This run uses the ASAP7 PDK with modified .lib files. The gates' delay, capacitance and power values were changed, so the results differ from those of the original ASAP7. The other PDK files (.lef, .gds, wire RC) are unchanged.

[config.mk]
export PLATFORM = asap7
export DESIGN_NAME = serial_alu
export DESIGN_NICKNAME = d
export VERILOG_FILES = /design/src/rtl/serial_alu.sv
export SDC_FILE = /design/constraint.sdc
export NUM_CORES = 1
export LEC_CHECK = 0
export BUFFER_PORTS_ARGS = -buffer_cell BUFx2_ASAP7_75t_R
export CAP_MARGIN = 20
export CORE_ASPECT_RATIO = 0.75
export CORE_UTILIZATION = 52
export CORNER = TC
export DETAILED_ROUTE_END_ITERATION = 7
export MAX_ROUTING_LAYER = M5
export PLACE_DENSITY = 0.77
export SYNTH_ARGS = -nofsm -noshare
export SYNTH_HDL_FRONTEND = slang
export SYNTH_SLANG_ARGS = --single-unit
export TC_NLDM_LIB_FILES = /design/modified/asap7sc7p5t_AO_RVT_TT_nldm_211120.lib /design/modified/asap7sc7p5t_INVBUF_RVT_TT_nldm_220122.lib /design/modified/asap7sc7p5t_OA_RVT_TT_nldm_211120.lib /design/modified/asap7sc7p5t_SIMPLE_RVT_TT_nldm_211120.lib /design/modified/asap7sc7p5t_SEQ_RVT_TT_nldm_220123.lib
export TNS_END_PERCENT = 1
[constraint.sdc]
# times in ps, capacitances in fF
create_clock -name clk -period 220 [get_ports clk]
set_clock_uncertainty 20 [all_clocks]
set_input_delay 11 -clock clk [delete_from_list [all_inputs] [get_ports clk]]
set_output_delay 11 -clock clk [all_outputs]
set_load 3 [all_outputs]
[src/rtl/serial_alu.sv]
// rtl/serial_alu.sv - bit-serial ALU, LSB first, one full-adder slice, start/done handshake.
// Optional abort port and logic enabled by defining SERIAL_ALU_ABORT_EN.
module serial_alu #(
  parameter int WIDTH = 8
) (
  input  logic             clk,
  input  logic             rst,
  input  logic             start,
  input  logic [WIDTH-1:0] A,
  input  logic [WIDTH-1:0] B,
  input  logic [2:0]       opcode,
`ifdef SERIAL_ALU_ABORT_EN
  input  logic             abort,
`endif
  output logic             busy,
  output logic             done,
  output logic [WIDTH-1:0] C,
  output logic             carr,
  output logic             sign,
  output logic             zero,
  output logic             ovf
);

  localparam int CW = (WIDTH > 1) ? $clog2(WIDTH) : 1;

  localparam logic [2:0] OP_CLR  = 3'b000;
  localparam logic [2:0] OP_XNOR = 3'b001;
  localparam logic [2:0] OP_SUB  = 3'b010;
  localparam logic [2:0] OP_NAND = 3'b011;
  localparam logic [2:0] OP_ADD  = 3'b100;
  localparam logic [2:0] OP_XOR  = 3'b101;
  localparam logic [2:0] OP_OR   = 3'b110;
  localparam logic [2:0] OP_CMP  = 3'b111;

  typedef enum logic [1:0] {S_IDLE, S_RUN, S_CLR} state_t;

  state_t           r_state;
  logic [WIDTH-1:0] r_a;
  logic [WIDTH-1:0] r_b;
  logic [WIDTH-1:0] r_res;
  logic [2:0]       r_op;
  logic [CW-1:0]    r_cnt;
  logic             r_cy;
  logic             r_nz;

  logic             w_a;
  logic             w_b;
  logic             w_bit;
  logic             w_cy_n;
  logic             w_arith;
  logic             w_sub;
  logic             w_ovf;
  logic             w_last;
  logic             w_abort;
  logic [WIDTH-1:0] w_res_n;

  assign w_a     = r_a[0];
  assign w_b     = r_b[0];
  assign w_sub   = (r_op == OP_SUB) || (r_op == OP_CMP);
  assign w_arith = w_sub || (r_op == OP_ADD);
  assign w_last  = (r_cnt == CW'(WIDTH - 1));
  assign w_res_n = {w_bit, r_res[WIDTH-1:1]};

`ifdef SERIAL_ALU_ABORT_EN
  assign w_abort = abort;
`else
  assign w_abort = 1'b0;
`endif

  // Subtraction is B-A, so the borrow is generated when A's bit exceeds B's.
  always_comb begin
    w_bit  = 1'b0;
    w_cy_n = 1'b0;
    unique case (r_op)
      OP_ADD: begin
        w_bit  = w_a ^ w_b ^ r_cy;
        w_cy_n = (w_a & w_b) | (r_cy & (w_a ^ w_b));
      end
      OP_SUB, OP_CMP: begin
        w_bit  = w_a ^ w_b ^ r_cy;
        w_cy_n = (w_a & ~w_b) | (r_cy & ~(w_a ^ w_b));
      end
      OP_XNOR: w_bit = ~(w_a ^ w_b);
      OP_NAND: w_bit = ~(w_a & w_b);
      OP_XOR:  w_bit = w_a ^ w_b;
      OP_OR:   w_bit = w_a | w_b;
      default: w_bit = 1'b0;
    endcase
  end

  // On the last bit r_a[0]/r_b[0] hold the operand sign bits.
  always_comb begin
    w_ovf = 1'b0;
    if (r_op == OP_ADD)
      w_ovf = (w_a == w_b) && (w_bit != w_a);
    else if (w_sub)
      w_ovf = (w_a != w_b) && (w_bit != w_b);
  end

  always_ff @(posedge clk or posedge rst) begin
    if (rst) begin
      r_state <= S_IDLE;
      r_a     <= '0;
      r_b     <= '0;
      r_res   <= '0;
      r_op    <= OP_CLR;
      r_cnt   <= '0;
      r_cy    <= 1'b0;
      r_nz    <= 1'b0;
      busy    <= 1'b0;
      done    <= 1'b0;
      C       <= '0;
      carr    <= 1'b0;
      sign    <= 1'b0;
      zero    <= 1'b1;
      ovf     <= 1'b0;
    end else begin
      done <= 1'b0;
      unique case (r_state)
        S_IDLE: begin
          if (start) begin
            r_a     <= A;
            r_b     <= B;
            r_op    <= opcode;
            r_cnt   <= '0;
            r_cy    <= 1'b0;
            r_nz    <= 1'b0;
            busy    <= 1'b1;
            r_state <= (opcode == OP_CLR) ? S_CLR : S_RUN;
          end
        end
        S_RUN: begin
          if (w_abort) begin
            busy    <= 1'b0;
            r_state <= S_IDLE;
          end else begin
            r_a   <= {1'b0, r_a[WIDTH-1:1]};
            r_b   <= {1'b0, r_b[WIDTH-1:1]};
            r_res <= w_res_n;
            r_cy  <= w_cy_n;
            r_nz  <= r_nz | w_bit;
            r_cnt <= r_cnt + CW'(1);
            if (w_last) begin
              if (r_op != OP_CMP)
                C <= w_res_n;
              carr    <= w_arith ? w_cy_n : 1'b0;
              sign    <= w_bit;
              zero    <= ~(r_nz | w_bit);
              ovf     <= w_ovf;
              done    <= 1'b1;
              busy    <= 1'b0;
              r_state <= S_IDLE;
            end
          end
        end
        S_CLR: begin
          if (!w_abort) begin
            C    <= '0;
            carr <= 1'b0;
            sign <= 1'b0;
            zero <= 1'b1;
            ovf  <= 1'b0;
            done <= 1'b1;
          end
          busy    <= 1'b0;
          r_state <= S_IDLE;
        end
        default: begin
          busy    <= 1'b0;
          r_state <= S_IDLE;
        end
      endcase
    end
  end

endmodule

[asap7_excerpts/config.mk]
# Some lines of asap7/config.mk
# A value set with ?= is a default, which the design's own settings replace.
export DONT_USE_CELLS          = *x1p*_ASAP7* *xp*_ASAP7*
export DONT_USE_CELLS          += SDF* ICG*
export PLACE_DENSITY ?= 0.60
export MIN_ROUTING_LAYER       ?= M2
export MIN_CLK_ROUTING_LAYER   ?= M4
export MAX_ROUTING_LAYER       ?= M7
[asap7_excerpts/tech.lef]
# Some lines of asap7/lef/asap7_tech_1x_201209.lef
LAYER M1
  TYPE ROUTING ;
  DIRECTION VERTICAL ;
  PITCH 0.036 ;
  WIDTH 0.018 ;
END M1
LAYER M2
  TYPE ROUTING ;
  DIRECTION HORIZONTAL ;
  WIDTH 0.018 ;
  PITCH 0.045 0.036 ;
END M2
LAYER M3
  TYPE ROUTING ;
  DIRECTION VERTICAL ;
  PITCH 0.036 ;
  WIDTH 0.018 ;
END M3
LAYER M4
  TYPE ROUTING ;
  DIRECTION HORIZONTAL ;
  PITCH 0.048 ;
  WIDTH 0.024 ;
END M4
LAYER M5
  TYPE ROUTING ;
  DIRECTION VERTICAL ;
  PITCH 0.048 ;
  WIDTH 0.024 ;
END M5
LAYER M6
  TYPE ROUTING ;
  DIRECTION HORIZONTAL ;
  PITCH 0.064 ;
  WIDTH 0.032 ;
END M6
LAYER M7
  TYPE ROUTING ;
  DIRECTION VERTICAL ;
  PITCH 0.064 ;
  WIDTH 0.032 ;
  TYPE ROUTING ;
  DIRECTION VERTICAL ;
END M7
# Some lines of asap7/lef/asap7sc7p5t_28_R_1x_220121a.lef
SITE asap7sc7p5t
  CLASS CORE ;
  SIZE 0.054 BY 0.270 ;
END asap7sc7p5t
[asap7_excerpts/setRC.tcl]
# Some lines of asap7/setRC.tcl
# Resistance in kohm and capacitance in fF, per um of wire. Final timing uses extracted values instead.
set_layer_rc -layer M2 -resistance 4.62311E-02 -capacitance 1.84542E-01
set_layer_rc -layer M3 -resistance 3.63251E-02 -capacitance 1.53955E-01
set_layer_rc -layer M4 -resistance 2.03083E-02 -capacitance 1.89434E-01
set_layer_rc -layer M5 -resistance 1.93005E-02 -capacitance 1.71593E-01
set_layer_rc -layer M6 -resistance 1.18619E-02 -capacitance 1.76146E-01
set_layer_rc -layer M7 -resistance 1.25311E-02 -capacitance 1.47030E-01
set_wire_rc -signal -resistance 3.23151E-02 -capacitance 1.73323E-01
set_wire_rc -clock -resistance 5.13971E-02 -capacitance 1.44549E-01
[asap7_excerpts/modified/cells.lib]
/* modified .lib: these are not the original PDK's values */
/* An excerpt, not the whole library; the values are the modified ones that the flow read. Cells:
   for some kinds of gate, the type with the most total area after synthesis of the first run. Some
   cells of the worst setup path after layout of the first run are included. Some of that path's
   arcs have their delay table, with only the index points near the path's slews and loads. Where
   several tables fit an arc's edges, the slowest sets its delay; tables that set no delay on this
   path are left out. The other tables are samples, cut to their first index points. Units and
   nominal conditions, the same in each file, are given once. Everything else is left out. */
/* /design/modified/asap7sc7p5t_AO_RVT_TT_nldm_211120.lib (modified) */
library (asap7sc7p5t_AO_RVT_TT_nldm_211120) {
  delay_model : table_lookup;
  capacitive_load_unit (1,ff);
  leakage_power_unit : "1pW";
  time_unit : "1ps";
  voltage_unit : "1V";
  nom_voltage : 0.7;
  lu_table_template (delay_template_7x7_x1) {
    variable_1 : input_net_transition;
    variable_2 : total_output_net_capacitance;
  }
  power_lut_template (power_template_7x7_x1) {
    variable_1 : input_transition_time;
    variable_2 : total_output_net_capacitance;
  }
  cell (AOI21x1_ASAP7_75t_R) {
    area : 0.11664;
    leakage_power () {
      value : 228.526;
    }
    pin (Y) {
      direction : output;
      function : "(!A1 * !B) + (!A2 * !B)";
      timing () {
        related_pin : "A1";
        timing_sense : negative_unate;
        timing_type : combinational;
        cell_rise (delay_template_7x7_x1) {
          index_1 ("5, 10, 20");
          index_2 ("0.36, 0.72");
          values ( \
            "7.56607, 8.98102", \
            "8.72096, 10.1225", \
            "10.4441, 12.1313" \
          );
        }
      }
      internal_power () {
        related_pin : "B";
        when : "(!A1 * !A2)";
        rise_power (power_template_7x7_x1) {
          index_1 ("5, 10");
          index_2 ("0.36, 0.72");
          values ( \
            "0.18517, 0.188051", \
            "0.180976, 0.184559" \
          );
        }
      }
    }
    pin (A1) {
      direction : input;
      capacitance : 1.04577;
    }
    pin (A2) {
      direction : input;
      capacitance : 0.905492;
    }
    pin (B) {
      direction : input;
      capacitance : 1.06631;
    }
  }
}
/* /design/modified/asap7sc7p5t_INVBUF_RVT_TT_nldm_220122.lib (modified) */
library (asap7sc7p5t_INVBUF_RVT_TT_nldm_211120) {
  lu_table_template (delay_template_7x7_x1) {
    variable_1 : input_net_transition;
    variable_2 : total_output_net_capacitance;
  }
  cell (BUFx2_ASAP7_75t_R) {
    area : 0.0729;
    leakage_power () {
      value : 306.958;
    }
    pin (Y) {
      direction : output;
      function : "A";
    }
    pin (A) {
      direction : input;
      capacitance : 0.534279;
    }
  }
  cell (BUFx3_ASAP7_75t_R) {
    area : 0.08748;
    pin (Y) {
      direction : output;
      function : "A";
      timing () {
        related_pin : "A";
        timing_sense : positive_unate;
        timing_type : combinational;
        cell_fall (delay_template_7x7_x1) {
          index_1 ("20, 40, 80");
          index_2 ("1.44, 2.88, 5.76");
          values ( \
            "11.8922, 13.0877, 15.1053", \
            "15.2434, 16.5011, 18.5857", \
            "19.8731, 21.2261, 23.4323" \
          );
        }
      }
    }
    pin (A) {
      direction : input;
      capacitance : 0.62959;
    }
  }
  cell (INVx1_ASAP7_75t_R) {
    area : 0.04374;
    leakage_power () {
      value : 61.3906;
    }
    pin (Y) {
      direction : output;
      function : "!A";
      timing () {
        related_pin : "A";
        timing_sense : negative_unate;
        timing_type : combinational;
        cell_rise (delay_template_7x7_x1) {
          index_1 ("20, 40");
          index_2 ("1.44, 2.88");
          values ( \
            "9.16116, 12.6988", \
            "12.4192, 16.9417" \
          );
        }
      }
    }
    pin (A) {
      direction : input;
      capacitance : 0.638526;
    }
  }
}
/* /design/modified/asap7sc7p5t_OA_RVT_TT_nldm_211120.lib (modified) */
library (asap7sc7p5t_OA_RVT_TT_nldm_211120) {
  lu_table_template (delay_template_7x7_x1) {
    variable_1 : input_net_transition;
    variable_2 : total_output_net_capacitance;
  }
  cell (OA211x2_ASAP7_75t_R) {
    area : 0.11664;
    leakage_power () {
      value : 280.449;
    }
    pin (Y) {
      direction : output;
      function : "(A1 * B * C) + (A2 * B * C)";
    }
    pin (A1) {
      direction : input;
      capacitance : 0.483211;
    }
    pin (A2) {
      direction : input;
      capacitance : 0.511739;
    }
    pin (B) {
      direction : input;
      capacitance : 0.389874;
    }
    pin (C) {
      direction : input;
      capacitance : 0.400409;
    }
  }
  cell (OA33x2_ASAP7_75t_R) {
    area : 0.1458;
    pin (Y) {
      direction : output;
      function : "(A1 * B1) + (A1 * B2) + (A1 * B3) + (A2 * B1) + (A2 * B2) + (A2 * B3) + (A3 * B1) + (A3 * B2) + (A3 * B3)";
      timing () {
        related_pin : "A3";
        timing_sense : positive_unate;
        timing_type : combinational;
        when : "(!A1 * !A2 * B1 * B2 * B3)";
        cell_fall (delay_template_7x7_x1) {
          index_1 ("5, 10");
          index_2 ("1.44, 2.88");
          values ( \
            "32.8143, 36.3866", \
            "33.8755, 37.4329" \
          );
        }
      }
    }
    pin (A1) {
      direction : input;
      capacitance : 0.510595;
    }
    pin (A2) {
      direction : input;
      capacitance : 0.480972;
    }
    pin (A3) {
      direction : input;
      capacitance : 0.544937;
    }
    pin (B1) {
      direction : input;
      capacitance : 0.543373;
    }
    pin (B2) {
      direction : input;
      capacitance : 0.524182;
    }
    pin (B3) {
      direction : input;
      capacitance : 0.579217;
    }
  }
}
/* /design/modified/asap7sc7p5t_SIMPLE_RVT_TT_nldm_211120.lib (modified) */
library (asap7sc7p5t_SIMPLE_RVT_TT_nldm_211120) {
  lu_table_template (delay_template_7x7_x1) {
    variable_1 : input_net_transition;
    variable_2 : total_output_net_capacitance;
  }
  power_lut_template (power_template_7x7_x1) {
    variable_1 : input_transition_time;
    variable_2 : total_output_net_capacitance;
  }
  cell (AND3x1_ASAP7_75t_R) {
    area : 0.08748;
    leakage_power () {
      value : 177.338;
    }
    pin (Y) {
      direction : output;
      function : "(A * B * C)";
      timing () {
        related_pin : "A";
        timing_sense : positive_unate;
        timing_type : combinational;
        cell_rise (delay_template_7x7_x1) {
          index_1 ("5, 10, 20");
          index_2 ("0.72, 1.44, 2.88");
          values ( \
            "18.1797, 21.319, 26.688", \
            "19.2552, 22.4338, 27.7411", \
            "21.634, 24.7213, 30.0809" \
          );
        }
      }
    }
    pin (A) {
      direction : input;
      capacitance : 0.483599;
    }
    pin (B) {
      direction : input;
      capacitance : 0.453472;
    }
    pin (C) {
      direction : input;
      capacitance : 0.452878;
    }
  }
  cell (FAx1_ASAP7_75t_R) {
    area : 0.20412;
    leakage_power () {
      value : 256.749;
    }
    pin (CON) {
      direction : output;
      function : "(!A * !B) + (!A * !CI) + (!B * !CI)";
    }
    pin (SN) {
      direction : output;
      function : "(A * B * !CI) + (A * !B * CI) + (!A * B * CI) + (!A * !B * !CI)";
      timing () {
        related_pin : "CI";
        timing_sense : non_unate;
        timing_type : combinational;
        cell_fall (delay_template_7x7_x1) {
          index_1 ("5, 10, 20");
          index_2 ("0.72, 1.44");
          values ( \
            "22.7818, 31.3075", \
            "23.5736, 32.1271", \
            "25.3699, 33.9127" \
          );
        }
      }
    }
    pin (A) {
      direction : input;
      capacitance : 1.40676;
    }
    pin (B) {
      direction : input;
      capacitance : 1.53747;
    }
    pin (CI) {
      direction : input;
      capacitance : 1.15073;
    }
  }
  cell (NAND2x1_ASAP7_75t_R) {
    area : 0.08748;
    leakage_power () {
      value : 129.554;
    }
    pin (Y) {
      direction : output;
      function : "(!A) + (!B)";
      timing () {
        related_pin : "A";
        timing_sense : negative_unate;
        timing_type : combinational;
        cell_rise (delay_template_7x7_x1) {
          index_1 ("5, 10, 20");
          index_2 ("0.72, 1.44, 2.88");
          values ( \
            "5.91495, 7.60454, 10.9", \
            "6.89272, 8.63778, 11.9222", \
            "8.9779, 10.6901, 14.0152" \
          );
        }
      }
      internal_power () {
        related_pin : "B";
        rise_power (power_template_7x7_x1) {
          index_1 ("5, 10");
          index_2 ("0.72, 1.44");
          values ( \
            "0.199712, 0.207656", \
            "0.191855, 0.198079" \
          );
        }
      }
    }
    pin (A) {
      direction : input;
      capacitance : 0.901067;
    }
    pin (B) {
      direction : input;
      capacitance : 0.901201;
    }
  }
  cell (NOR2x1_ASAP7_75t_R) {
    area : 0.08748;
    leakage_power () {
      value : 169.87;
    }
    pin (Y) {
      direction : output;
      function : "(!A * !B)";
      timing () {
        related_pin : "A";
        timing_sense : negative_unate;
        timing_type : combinational;
        cell_rise (delay_template_7x7_x1) {
          index_1 ("5, 10, 20");
          index_2 ("0.72, 1.44");
          values ( \
            "9.11622, 11.872", \
            "10.5931, 13.3707", \
            "12.938, 16.0287" \
          );
        }
      }
    }
    pin (A) {
      direction : input;
      capacitance : 0.690938;
    }
    pin (B) {
      direction : input;
      capacitance : 0.701854;
    }
  }
  cell (OR3x1_ASAP7_75t_R) {
    area : 0.08748;
    leakage_power () {
      value : 115.58;
    }
    pin (Y) {
      direction : output;
      function : "(A) + (B) + (C)";
      timing () {
        related_pin : "B";
        timing_sense : positive_unate;
        timing_type : combinational;
        cell_fall (delay_template_7x7_x1) {
          index_1 ("5, 10");
          index_2 ("0.72, 1.44, 2.88");
          values ( \
            "20.5726, 23.2719, 27.7103", \
            "21.4279, 24.1171, 28.5705" \
          );
        }
      }
    }
    pin (A) {
      direction : input;
      capacitance : 0.443632;
    }
    pin (B) {
      direction : input;
      capacitance : 0.414797;
    }
    pin (C) {
      direction : input;
      capacitance : 0.415011;
    }
  }
  cell (TIEHIx1_ASAP7_75t_R) {
    area : 0.04374;
    leakage_power () {
      value : 2.01672;
    }
    pin (H) {
      direction : output;
      function : "1";
    }
  }
  cell (XOR2x2_ASAP7_75t_R) {
    area : 0.16038;
    leakage_power () {
      value : 528.842;
    }
    pin (Y) {
      direction : output;
      function : "(A * !B) + (!A * B)";
      timing () {
        related_pin : "A";
        timing_sense : positive_unate;
        timing_type : combinational;
        when : "!B";
        cell_rise (delay_template_7x7_x1) {
          index_1 ("5, 10, 20");
          index_2 ("1.44, 2.88, 5.76");
          values ( \
            "21.0536, 24.6241, 30.7435", \
            "22.1561, 25.7242, 31.8435", \
            "24.2004, 27.7519, 33.8499" \
          );
        }
      }
    }
    pin (A) {
      direction : input;
      capacitance : 0.653794;
    }
    pin (B) {
      direction : input;
      capacitance : 0.690142;
    }
  }
}
/* /design/modified/asap7sc7p5t_SEQ_RVT_TT_nldm_220123.lib (modified) */
library (asap7sc7p5t_SEQ_RVT_TT_nldm_220123) {
  lu_table_template (delay_template_7x7) {
    variable_1 : input_net_transition;
    variable_2 : total_output_net_capacitance;
  }
  power_lut_template (passive_power_template_7x1) {
    variable_1 : input_transition_time;
  }
  cell (DFFASRHQNx1_ASAP7_75t_R) {
    area : 0.37908;
    leakage_power () {
      value : 542.483;
    }
    pin (QN) {
      direction : output;
      function : "IQN";
      timing () {
        related_pin : "CLK";
        timing_sense : non_unate;
        timing_type : rising_edge;
        cell_fall (delay_template_7x7) {
          index_1 ("20, 40, 80");
          index_2 ("0.72, 1.44, 2.88");
          values ( \
            "47.0559, 51.8379, 59.2911", \
            "51.6954, 56.4832, 63.9386", \
            "58.4185, 63.2221, 70.6797" \
          );
        }
      }
    }
    pin (CLK) {
      direction : input;
      capacitance : 0.472157;
      internal_power () {
        when : "(!D * !RESETN * !SETN * !QN)";
        rise_power (passive_power_template_7x1) {
          index_1 ("5, 10");
          values ( \
            "0.333767, 0.330135" \
          );
        }
      }
    }
    pin (D) {
      direction : input;
      capacitance : 0.572913;
    }
    pin (RESETN) {
      direction : input;
      capacitance : 0.754586;
    }
    pin (SETN) {
      direction : input;
      capacitance : 1.10104;
    }
    ff (IQN,IQNN) {
      clear : "!SETN";
      clocked_on : "CLK";
      next_state : "!D";
      preset : "!RESETN";
    }
  }
}
Results with the modified .lib:
; Word level (Yosys, flattened, before mapping)
; Index checks and enable logic that the tools add are counted.
[word_totals]
ff_bits = 48
inputBits = 22
output_inout_bits = 14
elab_cells = 97
[classes]
n_addsub = 1
eq_ne = 18
muxes = 34
bitwise_logic = 14
n_reduce_logical = 15
[op_table]
columns = cell, n
row1 = 8-bit one-hot mux with 2 select lines, 3
row2 = 8-bit 2-to-1 mux, 4
row3 = 1-bit one-hot mux with 2 select lines, 9
row4 = "3-bit equality test, second input constant", 5
row5 = 1-bit 2-to-1 mux, 11
row6 = 2-bit AND reduction, 4
row7 = "3-bit by 2-bit equality test with 1-bit output, second input constant", 2
row8 = 2-bit 2-to-1 mux, 3
row9 = "2-bit != test, second input constant", 3
row10 = 3-bit one-hot mux with 2 select lines, 1
row11 = 1-bit one-hot mux with 5 select lines, 1
row12 = 1-bit AND, 4
row13 = 1-bit NOT, 4
row14 = 1-bit bitwise OR, 4
row15 = 2-bit one-hot mux with 2 select lines, 1
row16 = 2-bit nonzero test, 2
row17 = "3-bit by 1-bit adder with 3-bit output, second input constant", 1
row18 = "3-bit by 1-bit equality test with 1-bit output, second input constant", 1
row19 = 3-bit zero test, 1
row20 = 3-bit 2-to-1 mux, 1
row21 = 1-bit != test, 3
row22 = "3-bit != test, second input constant", 1
row23 = 3-bit AND reduction, 1
row24 = 3-bit OR reduction, 1
row25 = 8 further kinds, 11

; Logic depth before layout (Yosys ltp)
; Gate-level depths: netlist of the first run.
[logic_depth]
depth_word = 9
depth_mapped = 8

; Worst setup path before layout of the first run
; OpenSTA, ideal clock, no wires.
[synth_path]
path_kind = reg2reg
startpoint = register r_a[0]
endpoint = register C[7]
setup_time_ps = 22.4
arrival_ps = 207.1
required_ps = 177.6
slack_ps = -29.5
stages_incl_launch_ff = 9
n_path_buf = 1
synth_period_minus_slack_ps = 249.5
cell_sequence = DFFASRHQNx1 -> BUFx2 -> INVx2 -> FAx1 -> INVx1 -> OA21x2 -> OR4x1 -> OA21x2 -> OAI22x1
[synth_between]
elab_chain_cells = 6
elab_cells_between_ends = 10
[synth_lines]
columns = element, line_no
row1 = from (decl), 38  ; logic [WIDTH-1:0] r_a;
row2 = from (signal assigned), 137  ; r_a <= {1'b0, r_a[WIDTH-1:1]};
row3 = 1-bit bitwise XOR or 1-bit AND (tied branches), n/a
row4 = "1-bit bitwise XOR, or another cell as far along", "76, 80"
row5 = 1-bit one-hot mux with 5 select lines (*), 74  ; unique case (r_op)
row6 = 8-bit 2-to-1 mux (*), 144  ; if (r_op != OP_CMP)
row7 = 8-bit 2-to-1 mux (*), 143  ; if (w_last) begin
row8 = 8-bit one-hot mux with 2 select lines (*), 119  ; unique case (r_state)
row9 = to (signal assigned), 145  ; C <= w_res_n;
row10 = to (decl), 17  ; output logic [WIDTH-1:0] C,
; Every way passes the cells marked *; elsewhere a longest branch is shown, timed or not. The select of a mux whose other input is x is not followed.
; A chain may end at the register's enable or synchronous reset.

; Worst setup path after layout of the first run
[layout_path]
startpoint = register r_cy
endpoint = register ovf
[layout_between]
elab_chain_cells = 8
elab_cells_between_ends = 10
[layout_lines]
columns = element, line_no
row1 = from (decl), 43  ; logic r_cy;
row2 = from (signal assigned), 140  ; r_cy <= w_cy_n;
row3 = 1-bit bitwise XOR (*), "76, 80"
row4 = 1-bit one-hot mux with 5 select lines (*), 74
row5 = 1-bit != test, 97  ; w_ovf = (w_a != w_b) && (w_bit != w_b);
row6 = 1-bit logical AND, 97
row7 = 1-bit 2-to-1 mux, 96  ; else if (w_sub)
row8 = 1-bit 2-to-1 mux (*), 94  ; if (r_op == OP_ADD)
row9 = 1-bit 2-to-1 mux (*), 143
row10 = 1-bit one-hot mux with 2 select lines (*), 119
row11 = to (signal assigned), 149  ; ovf <= w_ovf;
row12 = to (decl), 21  ; output logic ovf
; Marked as above.

; The excerpt's cells in the synthesized netlist of the first run
[synth_cells_by_type]
columns = cell_type, n, area_um2
row1 = DFFASRHQNx1, 47, 17.817
row2 = AOI21x1, 22, 2.566
row3 = NAND2x1, 20, 1.750
row4 = OA211x2, 14, 1.633
row5 = INVx1, 26, 1.137
row6 = BUFx2, 14, 1.021
row7 = OR3x1, 11, 0.962
row8 = AND3x1, 10, 0.875
row9 = XOR2x2, 3, 0.481
row10 = FAx1, 2, 0.408
row11 = NOR2x1, 2, 0.175
row12 = OA33x2, 1, 0.146
row13 = TIEHIx1, 1, 0.044
row14 = other types (17), 51, 5.919
row15 = total, 224, 34.934

; Cell delays on the worst setup path of the routed design of the first run
; Extracted parasitics: loads include the wires, and delays are computed at the effective capacitance, not at the whole load.
[layout_path_start]
path_kind = reg2reg
launch_clock_arrival_ps = 29.6
[layout_arcs]
columns = cell_type, arc, edges, input_wire_delay_ps, in_slew_ps, fanout, load_fF, arc_delay_ps
row1 = DFFASRHQNx1, CLK->QN, rise->fall, 0.0, 24.4, 2, 1.35, 52.2
row2 = INVx1, A->Y, fall->rise, 0.1, 22.0, 2, 1.94, 10.7
row3 = FAx1, CI->SN, rise->fall, 0.1, 13.6, 2, 1.41, 32.2
row4 = BUFx3, A->Y, fall->fall, 0.1, 28.6, 4, 2.52, 14.2
row5 = OR3x1, B->Y, fall->fall, 0.2, 6.0, 1, 0.62, 20.4
row6 = OA21x2, B->Y, fall->fall, 0.0, 8.3, 1, 0.71, 13.8
row7 = OA33x2, A3->Y, fall->fall, 0.1, 7.2, 1, 1.14, 32.5
row8 = OAI22x1, B2->Y, fall->rise, 0.1, 12.9, 1, 0.72, 12.1
[layout_capture]
arrival_ps = 218.4
required_ps = 216.2
slack_ps = -2.2

Results with the modified .lib:
==> run_summary.xml, run 1 <==
<?xml version="1.0" encoding="UTF-8"?>
<metrics>
  <group name="yosys">
    <metric name="post-synth-top-count-cell" unit="">DFFASRHQNx1_ASAP7_75t_R</metric>
    <metric name="yosysTopAreaCellShare" unit="">0.5100</metric>
    <metric name="synth-warning-count" unit="">1</metric>
    <metric name="ys_ff_latch" unit="">47</metric>
    <metric name="synth_async_sr_flop_share" unit="">1.000</metric>
    <metric name="synth_area_per_cell" unit="sq um">0.1560</metric>
    <metric name="syn_area" unit="sq um">34.93</metric>
    <metric name="synth.lib_cells_used.distinct" unit="">30</metric>
    <metric name="synth.yosys.seq_area_share" unit="">0.5100</metric>
    <metric name="synth_top_cells_by_area" unit="">DFFASRHQNx1_ASAP7_75t_R 51%, AOI21x1_ASAP7_75t_R 7.3%, NAND2x1_ASAP7_75t_R 5.0%</metric>
    <metric name="synth.largest_area_cell" unit="">DFFASRHQNx1_ASAP7_75t_R</metric>
    <metric name="postSynthCellCount" unit="">224</metric>
    <metric name="postSynth.topFlopCell" unit="">DFFASRHQNx1_ASAP7_75t_R</metric>
    <metric name="synth.cells.most_frequent" unit="">47 x DFFASRHQNx1_ASAP7_75t_R, 26 x INVx1_ASAP7_75t_R, 22 x AOI21x1_ASAP7_75t_R, 20 x NAND2x1_ASAP7_75t_R</metric>
  </group>
  <group name="placed_design">
    <metric name="io_buffer_count" unit="">35</metric>
    <metric name="dpl.hpwl" unit="um">463.5</metric>
    <metric name="place_congestion" unit="">0.6125</metric>
  </group>
  <group name="clock_tree">
    <metric name="cts_buffers" unit="">5</metric>
    <metric name="clkSinkCount" unit="">47</metric>
    <metric name="worst_skew_pair.late_latency" unit="ps">30</metric>
    <metric name="cts_max_path_buffers" unit="">2</metric>
    <metric name="cts_root_buffer" unit="">BUFx2_ASAP7_75t_R</metric>
    <metric name="cts_tree" unit="">done</metric>
    <metric name="worst_setup_hold_path_clk_slew" unit="ps">24</metric>
    <metric name="cts.htree.levels" unit="">2</metric>
  </group>
  <group name="floorplan">
    <metric name="die-height" unit="um">9.098</metric>
    <metric name="placement_rows" unit="">25</metric>
    <metric name="die_w" unit="um">11.46</metric>
    <metric name="core_area" unit="sq um">63.42</metric>
    <metric name="die-area" unit="sq um">104.3</metric>
    <metric name="io_pins" unit="">36</metric>
    <metric name="initial_utilization" unit="">0.5508</metric>
  </group>
  <group name="critical_path">
    <metric name="critical_path_arrival" unit="ps">218</metric>
    <metric name="critPathCapture" unit="">ovf</metric>
    <metric name="timing.rr.start" unit="">r_cy</metric>
    <metric name="startpoint_type" unit="">register</metric>
    <metric name="worst-path-max-fanout" unit="">4</metric>
    <metric name="reg2reg_depth" unit="">7</metric>
    <metric name="worstReg2RegEnd" unit="">ovf</metric>
    <metric name="cp-startpoint" unit="">r_cy</metric>
    <metric name="path_class" unit="">register to register</metric>
    <metric name="reg2reg_slack" unit="ps">-2</metric>
    <metric name="crit_required" unit="ps">216</metric>
    <metric name="timing.critical_path.to_type" unit="">register</metric>
  </group>
  <group name="sta">
    <metric name="achievable-frequency" unit="MHz">4501</metric>
    <metric name="worst_slew_pin_slew" unit="ps">62.70</metric>
    <metric name="setup_viol" unit="">6</metric>
    <metric name="timing.max_slew.rel_slack" unit="">0.8041</metric>
    <metric name="period_needed" unit="ps">222.2</metric>
    <metric name="fin_setup_tns" unit="ps">-5.469</metric>
    <metric name="rsz0062_at_grt" unit="">true</metric>
    <metric name="tightest_hold_margin" unit="ps">2.208</metric>
    <metric name="final_critical_path_setup_slack" unit="ps">-2.163</metric>
    <metric name="report.final.hold_viol_count" unit="">0</metric>
    <metric name="fin_crit_sh" unit="">1.010</metric>
    <metric name="timing.final.max_slew_violations" unit="">0</metric>
  </group>
  <group name="hold_path">
    <metric name="hold_path_class" unit="">input port to register</metric>
  </group>
  <group name="job">
    <metric name="maxCapViolations" unit="">0</metric>
  </group>
  <group name="run_status">
    <metric name="status" unit="">finished with violations</metric>
    <metric name="failed_checks" unit="">setup timing</metric>
  </group>
  <group name="grt">
    <metric name="first_global_vias" unit="">2522</metric>
    <metric name="pin_count_of_the_biggest_net_entering_global_routing" unit="">29</metric>
    <metric name="grt_pass1_wl" unit="mm">1.132</metric>
    <metric name="grtUsageTotal" unit="">0.1089</metric>
    <metric name="final_global_route_overflow_total" unit="">0</metric>
  </group>
  <group name="routing">
    <metric name="drt_iter0_drc" unit="">125</metric>
    <metric name="first_pass_iters" unit="">4</metric>
    <metric name="drt_drc_violations_left" unit="">0</metric>
    <metric name="antenna_violating_nets_post_route" unit="">0</metric>
    <metric name="post_drt_via_cell_ratio" unit="">6.401</metric>
    <metric name="num_vias" unit="">2695</metric>
    <metric name="wire_per_inst" unit="um">1.580</metric>
    <metric name="drt-total-wl" unit="um">665</metric>
  </group>
  <group name="pwr">
    <metric name="power.static_leakage" unit="nW">58.47</metric>
    <metric name="power_frac_seq" unit="">0.415</metric>
    <metric name="worst_vdd_rail_ir_drop" unit="mV">10.96</metric>
    <metric name="power_per_cell_area" unit="nW/um^2">31360</metric>
    <metric name="combPwrFrac" unit="">0.483</metric>
    <metric name="net-switching-power" unit="W">0.0005366</metric>
    <metric name="total_power" unit="W">0.001456</metric>
    <metric name="power_switching_share" unit="">0.3687</metric>
    <metric name="clkPwrFrac" unit="">0.102</metric>
    <metric name="cellInternalPower" unit="W">0.0009189</metric>
  </group>
  <group name="finish">
    <metric name="final_layout_size_suffix_gt1_frac" unit="">0.4205</metric>
    <metric name="area_growth" unit="%">32.85</metric>
    <metric name="finalNetCount" unit="">394</metric>
    <metric name="antenna_diode_count" unit="">0</metric>
  </group>
</metrics>
per-stage QoR:
step,std cells,area (sq um),setup WS (ps),util
6_report,421,46.41,-2.163,0.7317
3_5_place_dp,357,41.35,-6.061,0.6520
3_3_place_gp,357,41.35,-4.487,0.6520
2_1_floorplan,270,36.97,-23.95,-
4_1_cts,418,46.15,-4.310,0.7276
5_1_grt,421,46.41,-9.951,0.7317
logic make-up after synthesis:
family,synth area share
xor+xnor,0.01377
fa+ha+maj,0.01169
compound gates,0.2496
simple gates,0.1419
buf+inv,0.07179
flops,0.5100
other cells,0.001252
worst max-delay path, stage by stage, from the launching register on:
cell	delay, ps
DFFASRHQNx1_ASAP7_75t_R	52
INVx1_ASAP7_75t_R	11
FAx1_ASAP7_75t_R	32
BUFx3_ASAP7_75t_R	14
OR3x1_ASAP7_75t_R	20
OA21x2_ASAP7_75t_R	14
OA33x2_ASAP7_75t_R	33
OAI22x1_ASAP7_75t_R	12
worst min-delay path by stage:
| stage | start | end | depth (start not counted) |
|---|---|---|---|
| final | B[1] | r_b[1] | 6 |
| after global routing | opcode[2] | r_op[2] | 5 |
| after floorplan | A[7] | r_a[7] | 1 |
| after detailed placement | B[7] | r_b[7] | 2 |
| after CTS | opcode[0] | r_op[0] | 5 |
| after global placement | A[7] | r_a[7] | 2 |
power by group through the flow:
stage,logic [W],registers (W),clock network [W]
3_3_place_gp,0.000657,0.000614,0
3_5_place_dp,0.000667,0.000615,0
4_1_cts,0.000682,0.000607,0.000147
2_1_floorplan,0.000543,0.000610,0
5_1_grt,0.000740,0.000612,0.000154
6_report,0.000703,0.000605,0.000148
flip-flops by register name, indices dropped and copies added (netlist names):
| signal | flops |
|---|---|
| r_cy | 1 |
| done | 1 |
| zero | 1 |
| carr | 1 |
| busy | 1 |
| C | 8 |
| r_state | 2 |
| r_b | 8 |
| r_a | 8 |
| r_cnt | 3 |
| ovf | 1 |
| r_nz | 1 |
| sign | 1 |
| r_res | 7 |
| r_op | 3 |
layer usage:
metal  wire length [um]  global-route usage  share of wire  up-vias
M7                    0                   -              0        -
M6                    0                   -              0        0
M5                   32             0.02663          0.048        0
M4                   70             0.02107           0.11       32
M3                  310              0.1579           0.47      170
M2                  251              0.2046           0.38     1485
M1                    -                   -              -     1008
final cells by class:
cell class	instances	area (sq um)
sequential	47	17.82
fill	308	17.01
multi-input combinational	133	14.57
timing repair buffer	109	8.369
tie	47	2.056
tap	50	1.458
inverter	27	1.210
clock buffer	7	0.8748
clock inverter	1	0.05832
cells in the final DEF (no fill, tap or decap), drive strengths merged:
cell type  instances
OR3               11
AND4               1
OR4                3
NAND2             20
OR2                4
OA211             14
OR5                1
DFFASRHQN         47
OAI21              2
AND3              10
AOI21             22
FA                 2
AO22               4
AO32               1
OA22               1
NOR2               3
INV               28
TIEHI             47
AOI211             1
OA21              11
OAI22             11
AO21               5
OA33               1
XOR2               3
AND2               2
BUF              116
timing repair:
| action | 4_1_cts | 5_1_grt |
|---|---|---|
| hold buffers | 53 | 0 |
| resized for setup | 0 | 0 |
| pin swaps | 1 | 8 |
| setup buffers | 0 | 3 |
| endpoints found under the hold margin | 42 | 0 |
| setup endpoints to repair | 6 | 6 |
(Power assumes the default switching activity.)
==> inputs of run 2 (changes only) <==
Settings changed: CORE_UTILIZATION 52 to 62, PLACE_DENSITY 0.77 to 0.86.
Clock period 220 ps to 286 ps, I/O delays scaled along.
Results with the modified .lib:
==> run 2 against run 1 <==
Effect of this change: the flow now finishes without violations; via count fell by 0.37%; critical path depth fell by 1; core utilization rose by 9.5 points; sequential share of layout area rose by 1.8 points; combinational power fell by 29%; first-iteration DRC count fell by 53%; hold slack got worse by 1.4 ps; critical endpoint is now r_a[0].
==> run_summary.xml, run 2 (synthesized netlist as in run 1, its figures left out) <==
<?xml version="1.0" encoding="UTF-8"?>
<metrics>
  <group name="clock_tree">
    <metric name="post-cts-setup-buffers" unit="">0</metric>
    <metric name="worst_setup_hold_path_clk_slew" unit="ps">24</metric>
    <metric name="cts_root_buffer" unit="">BUFx2_ASAP7_75t_R</metric>
    <metric name="clkSinkCount" unit="">47</metric>
    <metric name="cts_max_path_buffers" unit="">2</metric>
    <metric name="cts.htree.levels" unit="">2</metric>
    <metric name="cts-resized-gates" unit="">0</metric>
    <metric name="cts_tree" unit="">done</metric>
    <metric name="cts_buffers" unit="">5</metric>
    <metric name="worst_skew_pair.late_latency" unit="ps">29</metric>
  </group>
  <group name="routing">
    <metric name="m3RoutedLength" unit="um">364</metric>
    <metric name="m2_length" unit="um">229</metric>
    <metric name="first_pass_iters" unit="">3</metric>
    <metric name="drt_iter0_drc" unit="">59</metric>
    <metric name="num_vias" unit="">2685</metric>
    <metric name="drt-total-wl" unit="um">705</metric>
    <metric name="drt_drc_violations_left" unit="">0</metric>
    <metric name="detailroute.wirelength.m4" unit="um">81</metric>
    <metric name="antenna_violating_nets_post_route" unit="">0</metric>
    <metric name="wire_per_inst" unit="um">1.767</metric>
    <metric name="post_drt_via_cell_ratio" unit="">6.729</metric>
  </group>
  <group name="grt">
    <metric name="grt_pass1_wl" unit="mm">1.161</metric>
    <metric name="final_global_route_overflow_total" unit="">0</metric>
    <metric name="first_global_vias" unit="">2495</metric>
    <metric name="grtUsageTotal" unit="">0.1327</metric>
    <metric name="pin_count_of_the_biggest_net_entering_global_routing" unit="">28</metric>
  </group>
  <group name="pwr">
    <metric name="power_per_cell_area" unit="nW/um^2">23860</metric>
    <metric name="worst_vdd_rail_ir_drop" unit="mV">10.77</metric>
    <metric name="power.static_leakage" unit="nW">52.32</metric>
  </group>
  <group name="finish">
    <metric name="reg.largest.list" unit="">C x8, r_a x8, r_b x8</metric>
    <metric name="layout_commonest_cell" unit="">BUFx2_ASAP7_75t_R</metric>
    <metric name="finalNetCount" unit="">376</metric>
    <metric name="final_cell_area" unit="sq um">44.38</metric>
    <metric name="final_layout_size_suffix_gt1_frac" unit="">0.3909</metric>
    <metric name="final_core_utilization" unit="">0.8272</metric>
    <metric name="area_growth" unit="%">27.04</metric>
    <metric name="antenna_diode_count" unit="">0</metric>
    <metric name="highest_count_cells_in_the_layout_ignoring_fill_and_taps" unit="">88 x BUFx2_ASAP7_75t_R, 47 x DFFASRHQNx1_ASAP7_75t_R, 47 x TIEHIx1_ASAP7_75t_R</metric>
  </group>
  <group name="placed_design">
    <metric name="detailed_place.area" unit="sq um">40.37</metric>
    <metric name="io_buffer_count" unit="">35</metric>
    <metric name="place_congestion" unit="">0.6085</metric>
    <metric name="dpl.hpwl" unit="um">452.6</metric>
    <metric name="dpl_worst_slack" unit="ps">52.99</metric>
  </group>
  <group name="job">
    <metric name="maxCapViolations" unit="">0</metric>
  </group>
  <group name="floorplan">
    <metric name="io_pins" unit="">36</metric>
    <metric name="core_area" unit="sq um">53.65</metric>
    <metric name="die-area" unit="sq um">90.67</metric>
    <metric name="placement_rows" unit="">23</metric>
    <metric name="die_w" unit="um">10.67</metric>
    <metric name="initial_utilization" unit="">0.6511</metric>
    <metric name="die-height" unit="um">8.500</metric>
  </group>
  <group name="critical_path">
    <metric name="startpoint_type" unit="">register</metric>
    <metric name="worstReg2RegEnd" unit="">r_a[0]</metric>
    <metric name="slowest_stage_cell_cp" unit="">DFFASRHQNx1_ASAP7_75t_R</metric>
    <metric name="crit_required" unit="ps">280</metric>
    <metric name="critical_path_arrival" unit="ps">231</metric>
    <metric name="critical_path.max_stage_delay" unit="ps">67</metric>
    <metric name="reg2reg_slack" unit="ps">50</metric>
    <metric name="worstPathCellList" unit="">INVx1 -&gt; NAND2x1 -&gt; BUFx6f -&gt; NAND2x1 -&gt; OA211x2 -&gt; AOI21x1</metric>
    <metric name="reg2reg_depth" unit="">6</metric>
    <metric name="path_class" unit="">register to register</metric>
    <metric name="critical_path.most_common_cell" unit="">NAND2x1_ASAP7_75t_R</metric>
    <metric name="timing.critical_path.to_type" unit="">register</metric>
    <metric name="timing.rr.start" unit="">r_state[0]</metric>
    <metric name="worst-path-max-fanout" unit="">19</metric>
  </group>
  <group name="sta">
    <metric name="final_critical_path_setup_slack" unit="ps">49.63</metric>
    <metric name="worst_slew_pin_slew" unit="ps">85.19</metric>
    <metric name="fin_setup_tns" unit="ps">0</metric>
    <metric name="fin_crit_sh" unit="">0.8265</metric>
    <metric name="achievable-frequency" unit="MHz">4231</metric>
    <metric name="report.final.hold_viol_count" unit="">0</metric>
    <metric name="timing.max_slew.rel_slack" unit="">0.7338</metric>
    <metric name="setup_viol" unit="">0</metric>
    <metric name="period_needed" unit="ps">236.4</metric>
    <metric name="rsz0062_at_grt" unit="">false</metric>
    <metric name="timing.final.max_slew_violations" unit="">0</metric>
  </group>
  <group name="hold_path">
    <metric name="hold_path_class" unit="">input port to asynchronous set/reset pin</metric>
  </group>
  <group name="run_status">
    <metric name="status" unit="">finished clean</metric>
  </group>
</metrics>
## run 2: worst max path at each step
stage,cells after the start,endpoint,startpoint,slack (ps)
6_report,6,r_a[0],r_state[0],50
4_1_cts,8,sign,r_a[0],55
3_3_place_gp,8,r_nz,r_a[0],57
3_5_place_dp,8,r_nz,r_cy,53
5_1_grt,6,r_a[0],r_state[0],43
2_1_floorplan,8,C[7],r_a[0],36
## run 2: critical path: cells and delay by family (launching register included)
kind            cells  cell delay (ps)
buf+inv             2               45
flops               1               67
simple gates        2               41
compound gates      2               42
## run 2: final cells by class
cell class / count / area, sq um
clock buffers: 6 / 0.4374
clock inverters: 2 / 0.1458
fillers: 224 / 9.273
inverters: 27 / 1.196
multi-input cells: 133 / 14.57
flip-flops and latches: 47 / 17.82
well taps: 46 / 1.341
tie cells: 47 / 2.056
repair buffers: 91 / 6.823
## run 2: metal layers
layer  share of wire  up-vias  GRT usage
M1                 -      972          -
M2              0.32     1466     0.2209
M3              0.52      215     0.2173
M4              0.11       32    0.02900
M5             0.043        0    0.02889
M6                 0        0          -
M7                 0        -          -
## run 2: report_power, final
part | switching [W] | total [W] | internal [W]
Combinational | 0.000269 | 0.000500 | 0.000231
Sequential | 0.0000765 | 0.000473 | 0.000397
Clock | 0.0000633 | 0.0000852 | 0.0000219
Total | 0.000409 | 0.00106 | 0.000650
## run 2: timing repair
item | in CTS | in global routing
hold buffers | 47 | 0
endpoints found under the setup margin | 0 | 0
hold endpoints to repair | 42 | 0
## run 2: metrics by stage
step           total power, W  hold WS (ps)  std cells
2_1_floorplan       0.0008854         1.400        270
3_3_place_gp        0.0009513         10.59        344
3_5_place_dp        0.0009630         10.58        344
4_1_cts              0.001053        0.6393        399
5_1_grt              0.001093         1.523        399
6_report             0.001059        0.8203        399
==> inputs of run 3 (changes only) <==
Settings changed: ABC_AREA from default to 1, CORE_UTILIZATION 62 to 58, PLACE_DENSITY 0.86 to 0.81.
Clock period 286 ps to 240 ps, I/O delays scaled along.
Results with the modified .lib:
==> run 3 against run 2 <==
Effect of this change: critical path depth is 1 lower; cell area rose by 5.0%; combinational power up 28%; register-to-register slack lost 30 ps; non-clock buffer count shrank 6; first-iteration DRC count increased by 71%; final cell count rose by 9.3%; synthesized cell count is 15% higher.
==> run_summary.xml, run 3 <==
<?xml version="1.0" encoding="UTF-8"?>
<metrics>
  <group name="yosys">
    <metric name="yosysTopAreaCellShare" unit="">0.4828</metric>
    <metric name="synth.yosys.seq_area_share" unit="">0.4828</metric>
    <metric name="postSynth.topFlopCell" unit="">DFFASRHQNx1_ASAP7_75t_R</metric>
    <metric name="syn_area" unit="sq um">36.90</metric>
    <metric name="synth_area_per_cell" unit="sq um">0.1436</metric>
    <metric name="synth.cells.most_frequent" unit="">55 x NAND2x1_ASAP7_75t_R, 47 x DFFASRHQNx1_ASAP7_75t_R, 36 x INVx1_ASAP7_75t_R, 30 x OA21x2_ASAP7_75t_R, 16 x AO21x1_ASAP7_75t_R</metric>
    <metric name="post-synth-top-count-cell" unit="">NAND2x1_ASAP7_75t_R</metric>
    <metric name="synth.largest_area_cell" unit="">DFFASRHQNx1_ASAP7_75t_R</metric>
    <metric name="postSynthCellCount" unit="">257</metric>
    <metric name="yosys.area_share.adder" unit="">0.01106</metric>
    <metric name="synth_async_sr_flop_share" unit="">1.000</metric>
    <metric name="synth_top_cells_by_area" unit="">DFFASRHQNx1_ASAP7_75t_R 48%, NAND2x1_ASAP7_75t_R 13%, OA21x2_ASAP7_75t_R 8.3%</metric>
    <metric name="synth-warning-count" unit="">1</metric>
    <metric name="largest_family_of_logic_cells_by_synthesized_area" unit="">simple AND/OR/NAND/NOR gates</metric>
    <metric name="synth.lib_cells_used.distinct" unit="">22</metric>
    <metric name="synth_xor_area_frac" unit="">0</metric>
    <metric name="ys_ff_latch" unit="">47</metric>
    <metric name="post_synth_and_or_nand_nor_area_fraction" unit="">0.2367</metric>
    <metric name="synth_compound_gate_area_share" unit="">0.1999</metric>
  </group>
  <group name="clock_tree">
    <metric name="worst_setup_hold_path_clk_slew" unit="ps">23</metric>
    <metric name="cts_max_path_buffers" unit="">2</metric>
    <metric name="worst_skew_pair.late_latency" unit="ps">29</metric>
    <metric name="clkSinkCount" unit="">47</metric>
    <metric name="post-cts-setup-buffers" unit="">0</metric>
    <metric name="cts_root_buffer" unit="">BUFx2_ASAP7_75t_R</metric>
    <metric name="cts_tree" unit="">done</metric>
    <metric name="cts_buffers" unit="">5</metric>
    <metric name="cts.htree.levels" unit="">2</metric>
  </group>
  <group name="finish">
    <metric name="finalNetCount" unit="">410</metric>
    <metric name="highest_count_cells_in_the_layout_ignoring_fill_and_taps" unit="">80 x BUFx2_ASAP7_75t_R, 55 x NAND2x1_ASAP7_75t_R, 47 x DFFASRHQNx1_ASAP7_75t_R, 47 x TIEHIx1_ASAP7_75t_R, 36 x INVx1_ASAP7_75t_R</metric>
    <metric name="antenna_diode_count" unit="">0</metric>
    <metric name="final_layout_size_suffix_gt1_frac" unit="">0.3627</metric>
    <metric name="num-fill-cells" unit="">322</metric>
    <metric name="layout_commonest_cell" unit="">BUFx2_ASAP7_75t_R</metric>
    <metric name="reg.largest.list" unit="">C x8, r_a x8, r_b x8</metric>
    <metric name="final-instance-count-excl-fill" unit="">436</metric>
    <metric name="area_growth" unit="%">26.23</metric>
  </group>
  <group name="sta">
    <metric name="timing.max_slew.rel_slack" unit="">0.7592</metric>
    <metric name="report.final.hold_viol_count" unit="">0</metric>
    <metric name="worst_slew_pin_slew" unit="ps">77.07</metric>
    <metric name="period_needed" unit="ps">220.6</metric>
    <metric name="timing.final.max_slew_violations" unit="">0</metric>
    <metric name="fin_crit_sh" unit="">0.9191</metric>
    <metric name="achievable-frequency" unit="MHz">4533</metric>
    <metric name="fin_setup_tns" unit="ps">0</metric>
    <metric name="setup_viol" unit="">0</metric>
    <metric name="rsz0062_at_grt" unit="">false</metric>
  </group>
  <group name="pwr">
    <metric name="cellInternalPower" unit="W">0.0007638</metric>
    <metric name="power.static_leakage" unit="nW">56.01</metric>
    <metric name="combPwrFrac" unit="">0.505</metric>
    <metric name="clkPwrFrac" unit="">0.076</metric>
    <metric name="net-switching-power" unit="W">0.0005075</metric>
    <metric name="power_per_cell_area" unit="nW/um^2">27290</metric>
    <metric name="power_switching_share" unit="">0.3992</metric>
    <metric name="worst_vdd_rail_ir_drop" unit="mV">7.050</metric>
    <metric name="power_frac_seq" unit="">0.419</metric>
  </group>
  <group name="floorplan">
    <metric name="die-area" unit="sq um">99.86</metric>
    <metric name="placement_rows" unit="">25</metric>
    <metric name="die-height" unit="um">8.908</metric>
    <metric name="core_area" unit="sq um">61.97</metric>
    <metric name="die_w" unit="um">11.21</metric>
    <metric name="initial_utilization" unit="">0.5955</metric>
    <metric name="io_pins" unit="">36</metric>
  </group>
  <group name="placed_design">
    <metric name="place.detailed.instances" unit="">389</metric>
    <metric name="dpl.hpwl" unit="um">433</metric>
    <metric name="place_congestion" unit="">0.5618</metric>
    <metric name="io_buffer_count" unit="">35</metric>
  </group>
  <group name="job">
    <metric name="maxCapViolations" unit="">0</metric>
  </group>
  <group name="routing">
    <metric name="drt_drc_violations_left" unit="">0</metric>
    <metric name="maxUsedRoutingLayer" unit="">M5</metric>
    <metric name="post_drt_via_cell_ratio" unit="">5.826</metric>
    <metric name="drt_iter0_drc" unit="">101</metric>
    <metric name="first_pass_iters" unit="">3</metric>
    <metric name="wire_per_inst" unit="um">1.392</metric>
    <metric name="antenna_violating_nets_post_route" unit="">0</metric>
    <metric name="m2_length" unit="um">247</metric>
    <metric name="num_vias" unit="">2540</metric>
    <metric name="m3RoutedLength" unit="um">293</metric>
    <metric name="detailroute.wirelength.m4" unit="um">46</metric>
    <metric name="drt-total-wl" unit="um">607</metric>
  </group>
  <group name="grt">
    <metric name="pin_count_of_the_biggest_net_entering_global_routing" unit="">36</metric>
    <metric name="final_global_route_overflow_total" unit="">0</metric>
    <metric name="grt_pass1_wl" unit="mm">1.052</metric>
    <metric name="grtUsageTotal" unit="">0.1052</metric>
    <metric name="first_global_vias" unit="">2468</metric>
  </group>
  <group name="hold_path">
    <metric name="hold_path_class" unit="">input port to register</metric>
  </group>
  <group name="critical_path">
    <metric name="critical_path_arrival" unit="ps">216</metric>
    <metric name="worst-path-max-fanout" unit="">9</metric>
    <metric name="reg2reg_slack" unit="ps">19</metric>
    <metric name="crit_required" unit="ps">235</metric>
    <metric name="worstPathCellList" unit="">NOR2x1 -&gt; AND3x4 -&gt; AO21x1 -&gt; NAND2x2 -&gt; AO21x2</metric>
    <metric name="timing.critical_path.to_type" unit="">register</metric>
    <metric name="critical_path.max_stage_delay" unit="ps">59</metric>
    <metric name="startpoint_type" unit="">register</metric>
    <metric name="path_class" unit="">register to register</metric>
    <metric name="slowest_stage_cell_cp" unit="">DFFASRHQNx1_ASAP7_75t_R</metric>
  </group>
  <group name="run_status">
    <metric name="status" unit="">finished clean</metric>
  </group>
</metrics>
[run 3: cell types whose count changed after synthesis, moves of 11 or more]
| cell | previous run | this run |
|---|---|---|
| NAND2x1_ASAP7_75t_R | 20 | 55 |
| NAND3x1_ASAP7_75t_R | 0 | 11 |
| AO21x1_ASAP7_75t_R | 4 | 16 |
| OA211x2_ASAP7_75t_R | 14 | 0 |
| OA21x2_ASAP7_75t_R | 11 | 30 |
| AOI21x1_ASAP7_75t_R | 22 | 0 |
[run 3: per-layer routing]
metal / up-vias / global-route usage
M1: 1020 / -
M6: 0 / -
M2: 1374 / 0.1958
M5: 0 / 0.02754
M3: 118 / 0.1528
M7: - / -
M4: 28 / 0.02153
[run 3: per-stage QoR]
stage	setup WS (ps)	utilization	total power, W	area [sq um]	hold slack (ps)
after global placement	29.85	0.6960	0.001161	43.13	7.921
after CTS	20.56	0.7482	0.001273	46.36	0.4996
after global routing	17.60	0.7518	0.001319	46.58	0.1033
after detailed placement	24.88	0.6960	0.001170	43.13	8.272
after floorplan	25.03	-	0.001076	38.91	-0.8997
final	19.42	0.7518	0.001271	46.58	1.392
[run 3: worst paths after layout]
| check | from | endpoint | cells after the start |
|---|---|---|---|
| worst max-delay path | r_cnt[0] | C[0] | 5 |
| worst min-delay path | A[3] | r_a[3] | 4 |
| worst max register to register | r_cnt[0] | C[0] | 5 |
| worst min register to register | r_res[2] | r_res[1] | 1 |
| max in group asynchronous | rst | zero | 7 |
| min in group asynchronous | rst | r_cnt[1] | 7 |
[run 3: critical path, delay by kind of cell, from the launching register on]
kind | cells | cell delay [ps]
flops | 1 | 59
compound gates | 2 | 55
simple gates | 3 | 71
[run 3: cell families after synthesis]
group / count (synthesis)
AND/OR/NAND/NOR: 88
AO/OA/AOI/OAI: 71
buffers and inverters: 48
flip-flops: 47
adder cells (fa/ha/maj): 2
other: 1
[run 3: layout make-up]
cell class / instances / area, sq um / share of cell area
clock inverter: 1 / 0.05832 / 0.001252
clock buffer: 6 / 0.4811 / 0.01033
timing repair buffer: 85 / 6.401 / 0.1374
inverter: 39 / 1.793 / 0.03850
multi-input combinational: 161 / 16.52 / 0.3546
tie: 47 / 2.056 / 0.04413
tap: 50 / 1.458 / 0.03130
sequential: 47 / 17.82 / 0.3825
[run 3: timing repair]
action	CTS	global route
gates resized for setup	0	0
endpoints found under the hold margin	40	3
hold buffers	37	3
[run 3: power by group through the flow]
stage | sequential [W] | clock (W) | combinational (W)
finish | 0.000532 | 0.0000970 | 0.000642
global route | 0.000537 | 0.000104 | 0.000678
CTS | 0.000532 | 0.0000996 | 0.000642
detailed placement | 0.000540 | 0 | 0.000630
global placement | 0.000538 | 0 | 0.000623
floorplan | 0.000546 | 0 | 0.000530
